===== src/rtl/multi_edge_detector_if.sv =====
// Signal bundle for multi_edge_detector: raw inputs and per-channel controls in, levels, pulses,
// pending flags and the combined interrupt out.
interface multi_edge_detector_if #(
  parameter int unsigned CHANNELS = 4
);
  logic [CHANNELS-1:0]   i_det;
  logic [2*CHANNELS-1:0] i_mode;
  logic [CHANNELS-1:0]   i_clr;
  logic [CHANNELS-1:0]   o_level;
  logic [CHANNELS-1:0]   o_edge;
  logic [CHANNELS-1:0]   o_pend;
  logic                  o_irq;

  modport master (
    output i_det, i_mode, i_clr,
    input  o_level, o_edge, o_pend, o_irq
  );

  modport slave (
    input  i_det, i_mode, i_clr,
    output o_level, o_edge, o_pend, o_irq
  );
endinterface


===== src/rtl/multi_edge_detector.sv =====
// Multi-channel synchronised edge detector with sticky W1C pending flags and an OR'd interrupt.
// Optional debounce filter is compiled in with MULTI_EDGE_DETECTOR_FILTER_EN.
module multi_edge_detector #(
  parameter int unsigned         CHANNELS      = 4,
  parameter int unsigned         SYNC_STAGES   = 2,
  parameter int unsigned         FILTER_CYCLES = 4,
  parameter logic [CHANNELS-1:0] INIT_LEVEL    = '0
) (
  input  logic                 i_chip_clk,
  input  logic                 i_rst_n,
  multi_edge_detector_if.slave bus
);

  if (CHANNELS < 1 || SYNC_STAGES < 2 || SYNC_STAGES > 4 || FILTER_CYCLES < 1) begin : g_param_err
    $error("multi_edge_detector: illegal parameter combination");
  end

  logic [CHANNELS-1:0] sync_q [SYNC_STAGES];
  logic [CHANNELS-1:0] sync_s;
  logic [CHANNELS-1:0] level_q, level_d;
  logic [CHANNELS-1:0] edge_q, edge_d;
  logic [CHANNELS-1:0] pend_q, pend_d;

  always_ff @(posedge i_chip_clk or negedge i_rst_n) begin
    if (!i_rst_n) begin
      for (int unsigned st = 0; st < SYNC_STAGES; st++) begin
        sync_q[st] <= INIT_LEVEL;
      end
    end else begin
      sync_q[0] <= bus.i_det;
      for (int unsigned st = 1; st < SYNC_STAGES; st++) begin
        sync_q[st] <= sync_q[st-1];
      end
    end
  end

  assign sync_s = sync_q[SYNC_STAGES-1];

`ifdef MULTI_EDGE_DETECTOR_FILTER_EN
  localparam int unsigned CntW = (FILTER_CYCLES > 1) ? $clog2(FILTER_CYCLES) : 1;

  logic [CntW-1:0] cnt_q [CHANNELS];
  logic [CntW-1:0] cnt_d [CHANNELS];

  // A candidate level must persist FILTER_CYCLES consecutive cycles; any return restarts it.
  always_comb begin
    level_d = level_q;
    for (int unsigned ch = 0; ch < CHANNELS; ch++) begin
      cnt_d[ch] = '0;
      if (sync_s[ch] != level_q[ch]) begin
        if (cnt_q[ch] == CntW'(FILTER_CYCLES - 1)) begin
          level_d[ch] = sync_s[ch];
        end else begin
          cnt_d[ch] = cnt_q[ch] + CntW'(1);
        end
      end
    end
  end

  always_ff @(posedge i_chip_clk or negedge i_rst_n) begin
    if (!i_rst_n) begin
      for (int unsigned ch = 0; ch < CHANNELS; ch++) begin
        cnt_q[ch] <= '0;
      end
    end else begin
      for (int unsigned ch = 0; ch < CHANNELS; ch++) begin
        cnt_q[ch] <= cnt_d[ch];
      end
    end
  end
`else
  always_comb begin
    level_d = sync_s;
  end
`endif

  always_comb begin
    edge_d = '0;
    for (int unsigned ch = 0; ch < CHANNELS; ch++) begin
      // Mode bit 0 enables rising edges, bit 1 enables falling edges.
      if (level_d[ch] != level_q[ch]) begin
        edge_d[ch] = level_d[ch] ? bus.i_mode[2*ch] : bus.i_mode[2*ch+1];
      end
    end
    pend_d = (pend_q & ~bus.i_clr) | edge_d;
  end

  always_ff @(posedge i_chip_clk or negedge i_rst_n) begin
    if (!i_rst_n) begin
      level_q <= INIT_LEVEL;
      edge_q  <= '0;
      pend_q  <= '0;
    end else begin
      level_q <= level_d;
      edge_q  <= edge_d;
      pend_q  <= pend_d;
    end
  end

  assign bus.o_level = level_q;
  assign bus.o_edge  = edge_q;
  assign bus.o_pend  = pend_q;
  assign bus.o_irq   = |pend_q;

endmodule


===== src/flat_wrapper.sv =====
// flat-port wrapper written by rule: the top's interface ports become plain ports
module multi_edge_detector_flat 
#(
  parameter int unsigned         CHANNELS      = 4,
  parameter int unsigned         SYNC_STAGES   = 2,
  parameter int unsigned         FILTER_CYCLES = 4,
  parameter logic [CHANNELS-1:0] INIT_LEVEL    = '0
)
  (i_chip_clk, i_rst_n, bus_i_det, bus_i_mode, bus_i_clr, bus_o_level, bus_o_edge, bus_o_pend, bus_o_irq);
  multi_edge_detector_if #(.CHANNELS(CHANNELS)) bus_i ();
  input  logic i_chip_clk;
  input  logic i_rst_n;
  input wire logic [$bits(bus_i.i_det)-1:0] bus_i_det;
  input wire logic [$bits(bus_i.i_mode)-1:0] bus_i_mode;
  input wire logic [$bits(bus_i.i_clr)-1:0] bus_i_clr;
  output wire logic [$bits(bus_i.o_level)-1:0] bus_o_level;
  output wire logic [$bits(bus_i.o_edge)-1:0] bus_o_edge;
  output wire logic [$bits(bus_i.o_pend)-1:0] bus_o_pend;
  output wire logic [$bits(bus_i.o_irq)-1:0] bus_o_irq;
  assign bus_i.i_det = bus_i_det;
  assign bus_i.i_mode = bus_i_mode;
  assign bus_i.i_clr = bus_i_clr;
  assign bus_o_level = bus_i.o_level;
  assign bus_o_edge = bus_i.o_edge;
  assign bus_o_pend = bus_i.o_pend;
  assign bus_o_irq = bus_i.o_irq;
  multi_edge_detector #(.CHANNELS(CHANNELS), .SYNC_STAGES(SYNC_STAGES), .FILTER_CYCLES(FILTER_CYCLES), .INIT_LEVEL(INIT_LEVEL)) u_core (.i_chip_clk(i_chip_clk), .i_rst_n(i_rst_n), .bus(bus_i));
endmodule

===== config.mk =====
export PLATFORM = asap7
export DESIGN_NAME = multi_edge_detector_flat
export DESIGN_NICKNAME = d
export VERILOG_FILES = /design/src/rtl/multi_edge_detector_if.sv /design/src/rtl/multi_edge_detector.sv /design/src/flat_wrapper.sv
export SDC_FILE = /design/constraint.sdc
export NUM_CORES = 1
export LEC_CHECK = 0
export ABC_AREA = 1
export BUFFER_PORTS_ARGS = -buffer_cell BUFx2_ASAP7_75t_R
export CORE_ASPECT_RATIO = 0.75
export CORE_MARGIN = 2
export CORE_UTILIZATION = 30
export CORNER = BC
export CTS_CLUSTER_DIAMETER = 30
export DETAILED_ROUTE_END_ITERATION = 16
export HOLD_SLACK_MARGIN = 3.0
export SLEW_MARGIN = 10
export SYNTH_ARGS = -nofsm -noshare
export SYNTH_HDL_FRONTEND = slang
export SYNTH_SLANG_ARGS = --single-unit

===== constraint.sdc =====
# times in ps, capacitances in fF
create_clock -name i_chip_clk -period 90 [get_ports i_chip_clk]
set_input_delay 18 -clock i_chip_clk [delete_from_list [all_inputs] [get_ports i_chip_clk]]
set_output_delay 18 -clock i_chip_clk [all_outputs]
set_load 3 [all_outputs]

==> results of run 1 <==
[kinds of logic after synthesis]
| logic type | synth area share (%) |
|---|---|
| AOI/OAI and AO/OA | 9.45 |
| and+or+nand+nor | 11.9 |
| other | 0.394 |
| buffers and inverters | 9.97 |
| DFF | 68.2 |
[cells in the final DEF (no fill, tap or decap), types with 2 or more instances in the layout]
cell type,netlist,layout
INVx2,8,8
BUFx2,0,48
INVx3,4,5
OAI21x1,3,3
OR2x2,3,3
BUFx3,0,12
NOR2x1,3,3
AOI21x1,6,6
INVx1,8,8
DFFASRHQNx1,20,20
TIEHIx1,1,20
BUFx6f,0,8
NAND3x2,0,2
[Yosys cell counts]
cell	n
NAND3x1	3
OR4x2	1
TIEHIx1	1
NAND2x1	1
AOI21x1	6
NOR2x1	3
OR2x4	1
INVx3	4
INVx2	8
DFFASRHQNx1	20
OR2x2	3
OAI21x1	3
INVx1	8
[registers in the layout (all words and copies together) (netlist names)]
signal and count:
u_core.bus.o_edge 4, u_core.level_d 4, u_core.bus.o_level 4, u_core.sync_q 4
u_core.bus.o_pend 4
[worst min-delay path, delay by kind of cell]
kind     cells  cell delay (ps)
buf+inv      3               52
[metal layers]
| metal | vias up | track usage (%) | routed length (um) |
|---|---|---|---|
| M3 | 46 | 5.39 | 102 |
| M4 | 13 | 2.65 | 32 |
| M2 | 426 | 6.03 | 90 |
| M1 | 333 | - | - |
| M5 | 0 | 1.08 | 12 |
| M6 | 0 | 0 | 0 |
| M7 | - | 0 | 0 |
[stage by stage]
stage	instance area, um2	hold slack (ps)	setup TNS, ps	setup slack [ps]	instances
2_1_floorplan	12.1	1.10	-49.9	-16.9	81
3_3_place_gp	15.3	19.1	-57.9	-26.4	147
3_5_place_dp	15.3	19.2	-61.9	-26.5	147
4_1_cts	18.8	7.33	-594	-66.5	185
5_1_grt	19.0	7.41	-672	-69.9	186
6_report	19.0	8.47	-586	-65.7	186
[what timing repair did]
item                                    4_1_cts  5_1_grt
endpoints found under the setup margin       21       21
pin swaps                                     2        3
resized for setup                            18        5
setup buffers                                 8        3
hold buffers                                 26        0
endpoints found under the hold margin        32        0
[final timing paths]
check / startpoint / endpoint / slack [ps] / cells past startpoint
max reg2reg: u_core.bus.o_level[0]$_DFF_PN0_ / u_core.bus.o_edge[0]$_DFF_PN0_ / -18 / 4
max: u_core.bus.o_pend[1]$_DFF_PN0_ / bus_o_irq / -66 / 3
max in group asynchronous: i_rst_n / u_core.sync_q[5]$_DFF_PN0_ / 64 / 3
min reg2reg: u_core.sync_q[7]$_DFF_PN0_ / u_core.level_d[3]$_DFF_PN0_ / 30 / 1
min: i_rst_n / u_core.bus.o_edge[3]$_DFF_PN0_ / 8 / 3
min in group i_chip_clk: bus_i_clr[2] / u_core.bus.o_pend[2]$_DFF_PN0_ / 9 / 4
[where the power goes]
group	total (mW)	switching, mW	leakage [nW]	internal (mW)
sequential	0.303	0.0158	2.36	0.287
clock	0.160	0.109	0.179	0.0518
combinational	0.172	0.0812	6.31	0.0905
[final cells by class]
cell class,count,area (um2)
clock buffer,3,0.219
clock inverter,1,0.0729
fill,172,14.8
inverter,20,1.11
multi-input combinational,21,2.64
sequential,20,7.58
tap,36,1.05
tie,20,0.875
timing repair buffer,65,5.50
==> reports/qor.csv, run 1 <==
stage,metric,value,unit
clocking,clock tree from TritonCTS,built,
floorplanning,core footprint,33.9,um2
setup_path,CP Max Fanout,2,
final_layout,# diodes,0,
routing,via count,818,
placement,I/O Buffers,30,
floorplanning,# rows,18,
yosys,"top cells by area, synth","DFFASRHQNx1 68%, AOI21x1 6.3%, NAND3x1 4.3%, INVx2 4.2%, INVx1 3.1%",
yosys,post-synthesis cell count,62,
yosys,Synth cell types,13,
sta,Tcrit/Tclk final,173,%
sta,fmax,6420,MHz
floorplanning,Starting Density,32.8,%
floorplanning,Die Y,9.27,um
routing,Routed wire per std cell,1.28,um
final_layout,Final Util,56.2,%
yosys,Synth area leader,DFFASRHQNx1,
sta,final worst slack,-65.7,ps
setup_path,Worst Path Required,72,ps
global_route,first-pass GRT wire length,404,um
sta,Final Setup Violations,21,
outcome,status,finished with violations,
setup_path,crit-path cells,"INVx3, OR4x2, BUFx6f",
run,max_cap viols,0,
sta,Final Skew,2.61,ps
clocking,H-tree levels,1,
setup_path,"CP delay by family, top",flip-flops,
routing,final wirelength,238,um
worst_hold_path,Min-Delay Path Class,primary input to async pin,
yosys,synthesized area per cell,0.179,um2
clocking,clock buffer depth,2,
setup_path,crit path max-delay cell type,DFFASRHQNx1,
final_layout,Layout area overhead,71.4,%
final_layout,Final nets,169,
final_layout,ratio of cells with drive above 1 in the final layout,58.7,%
yosys,#FFs+latches synth,20,
routing,drt pass-1 iters,2,
global_route,GR Overflow Total,0,
setup_path,Worst setup SP type,flop,
yosys,synth warn,1,
setup_path,crit path kind,flop to output pin,
clocking,Root Buffer,BUFx2,
outcome,failing checks,negative setup slack,
yosys,Synth top area share,68.2,%
power,total power,0.635,mW
sta,relative max-transition margin,79.5,%
power,Max VDD drop,8.21,mV
yosys,mapped cell area,11.1,um2
clocking,Clock transition at path regs,26,ps
sta,"Slew Viols, Final",0,
setup_path,crit path DAT,138,ps
sta,Fin. Hold Viols,0,
clocking,Clock Latency Late Sink,35,ps
global_route,GRT Overall Usage,3.05,%
sta,RSZ-0062 raised after global routing,true,
routing,drt initial violations,8,
placement,dpl hpwl,178,um
clocking,Num CTS Buffers,3,
power,Power Dens Cells,33400,nW/um2
sta,fin crit period,156,ps
floorplanning,I/O Pins,31,
clocking,clk sinks,20,
placement,GPL Wtd Cong,0.524,
setup_path,CP endpoint kind,output pin,
floorplanning,DIE AREA,102,um2
global_route,vias in the first global route,834,
setup_path,"slowest stage delay, CP",51,ps
global_route,largest net degree at the start of global routing,21,
floorplanning,Die Width,11.0,um
yosys,sequential area share after synthesis,68.2,%
sta,measured slew at the worst slew-check pin,65.6,ps
power,P_leak,8.85,nW
routing,vias per cell,4.40,
setup_path,CP bufs+invs,2,
routing,DRC violation count after routing,0,
routing,antenna-violating nets left,0,
No activity file was read; power rests on OpenSTA's default activity.
==> run 2, diff against run 1 <==
clock period = 175 ps   (was 90 ps; I/O delays follow)
==> run 2 against run 1 <==
Compared with the run above: the flow now finishes without violations; setup slack improved by 68 ps; count of clock-buffer cells in the layout rose by 1; register-to-register slack better by 87 ps; critical endpoint unchanged; largest cell class unchanged; highest routed layer unchanged.
==> reports/qor.csv, run 2 (same netlist as run 1, synthesis figures left out) <==
stage,metric,value,unit,change
final_layout,Fillers,186,,was 172
setup_path,R2R Setup Slk,69,ps,was -18 ps
routing,Routed wire per std cell,1.31,um,was 1.28 um
sta,measured slew at the worst slew-check pin,66.7,ps,was 65.6 ps
floorplanning,I/O Pins,31,,unchanged
routing,final wirelength,204,um,was 238 um
worst_hold_path,Min-Delay Path Class,primary input to async pin,,unchanged
placement,dpl hpwl,180,um,was 178 um
placement,GPL Wtd Cong,0.531,,was 0.524
final_layout,Layout area overhead,44.2,%,was 71.4%
floorplanning,DIE AREA,102,um2,unchanged
sta,fmax,5790,MHz,
placement,Placement Setup Slack,40.3,ps,was -26.5 ps
final_layout,most frequent cells in the layout,"36 x BUFx2, 20 x DFFASRHQNx1, 20 x TIEHIx1, 8 x INVx2, 8 x INVx1",,"was 48 x BUFx2, 20 x DFFASRHQNx1, 20 x TIEHIx1, 12 x BUFx3"
global_route,first-pass GRT wire length,331,um,was 404 um
power,Max VDD drop,4.09,mV,was 8.21 mV
sta,Sum Neg Setup Slack,0,ps,was -586 ps
run,max_cap viols,0,,unchanged
clocking,H-tree levels,1,,unchanged
routing,antenna-violating nets left,0,,unchanged
sta,Final Setup Violations,0,,was 21
placement,I/O Buffers,30,,unchanged
sta,"Slew Viols, Final",0,,unchanged
final_layout,Final nets,139,,was 169
final_layout,"most common cell after layout, fill and taps aside",BUFx2,,unchanged
placement,Placed Cells,147,,unchanged
setup_path,CP endpoint kind,output pin,,unchanged
sta,relative max-transition margin,79.2,%,was 79.5%
sta,Final Skew,2.87,ps,was 2.61 ps
clocking,Clock Latency Late Sink,34,ps,was 35 ps
sta,Fin. Hold Viols,0,,unchanged
routing,DRC violation count after routing,0,,unchanged
final_layout,multi-input logic area,2.38,um2,was 2.64 um2
setup_path,CP Max Fanout,2,,unchanged
routing,drt initial violations,14,,was 8
setup_path,crit path DAT,138,ps,about the same
sta,final worst slack,2.30,ps,was -65.7 ps
power,P_leak,6.57,nW,was 8.85 nW
setup_path,Worst setup SP type,flop,,unchanged
final_layout,ratio of cells with drive above 1 in the final layout,46.7,%,was 58.7%
global_route,largest net degree at the start of global routing,21,,unchanged
floorplanning,Die Width,11.0,um,unchanged
floorplanning,Starting Density,32.8,%,unchanged
outcome,status,"finished, final reports clean",,was finished with violations
global_route,GRT Overall Usage,2.54,%,was 3.05%
routing,vias per cell,4.46,,was 4.40
setup_path,Worst Path Required,140,ps,was 72 ps
floorplanning,Die Y,9.27,um,unchanged
floorplanning,# rows,18,,unchanged
clocking,Num CTS Buffers,3,,unchanged
sta,fin crit period,173,ps,
final_layout,Layout Cells excl Fill,156,,was 186
power,Power Dens Cells,19900,nW/um2,was 33400 nW/um2
sta,Tcrit/Tclk final,98.7,%,
clocking,clock tree from TritonCTS,built,,unchanged
global_route,vias in the first global route,702,,was 834
clocking,clock buffer depth,2,,unchanged
routing,via count,696,,was 818
global_route,GR Overflow Total,0,,unchanged
floorplanning,core footprint,33.9,um2,unchanged
sta,RSZ-0062 raised after global routing,true,,unchanged
clocking,clk sinks,20,,unchanged
final_layout,# diodes,0,,unchanged
clocking,Root Buffer,BUFx2,,unchanged
routing,drt pass-1 iters,2,,unchanged
final_layout,Final Util,47.3,%,was 56.2%
setup_path,crit path kind,flop to output pin,,unchanged
sta,worst hold slack,3.71,ps,was 8.47 ps
final_layout,Sequential Area,7.58,um2,unchanged
clocking,Clock transition at path regs,25,ps,was 26 ps
[run 2: changes by cell type in the layout (fill, tap and decap cells not counted)]
cell | previous run | this run
INVx3 | 5 | 4
BUFx8 | 0 | 1
NAND3x1 | 1 | 3
BUFx2 | 48 | 36
BUFx3 | 12 | 1
NAND3x2 | 2 | 0
BUFx6f | 8 | 1
[run 2: power by group]
part           total [mW]  internal, mW  switching [mW]
Clock               0.100        0.0490          0.0513
Combinational      0.0624        0.0276          0.0347
Sequential          0.156         0.148         0.00863
Total               0.319         0.224          0.0947
[run 2: worst max-delay path, stage by stage (launching register included)]
cell	delay [ps]
DFFASRHQNx1	51
INVx3	7
OR4x2	32
BUFx6f	14
[run 2: repair_timing]
item,4_1_cts,5_1_grt
hold endpoints to repair,4,0
setup endpoints to repair,1,1
resized for setup,1,1
pin swaps,0,1
hold buffers,4,0
setup buffers,0,1
[run 2: area by class of cell]
cell class              count  area share (%)
clock buffers               4            2.46
inverters                  20            6.92
flip-flops and latches     20            47.3
repair buffers             35            16.5
multi-input cells          21            14.8
well taps                  36            6.55
tie cells                  20            5.46
[run 2: path summary, 6_finish.rpt]
path	start	endpoint	cells after the start
hold / removal	i_rst_n	u_core.sync_q[7]$_DFF_PN0_	1
max in group asynchronous	i_rst_n	u_core.bus.o_pend[2]$_DFF_PN0_	1
setup / recovery	u_core.bus.o_pend[3]$_DFF_PN0_	bus_o_irq	3
min in group i_chip_clk	bus_i_det[1]	u_core.sync_q[5]$_DFF_PN0_	2
hold reg to reg	u_core.sync_q[5]$_DFF_PN0_	u_core.level_d[1]$_DFF_PN0_	1
setup reg to reg	u_core.bus.o_pend[3]$_DFF_PN0_	u_core.bus.o_pend[3]$_DFF_PN0_	3
[run 2: through the flow]
stage               area, um2  power, mW
floorplan                11.9      0.194
global placement         15.2      0.219
detailed placement       15.2      0.220
CTS                      15.9      0.321
global route             16.0      0.330
finish                   16.0      0.319
[run 2: metal layers]
metal	vias up	share of wire (%)	routed length [um]	GRT usage (%)
M4	14	18	36	2.96
M1	274	-	-	-
M2	363	37	76	4.86
M6	0	0	0	0
M7	-	0	0	0
M5	0	7.4	15	1.28
M3	45	37	76	3.74
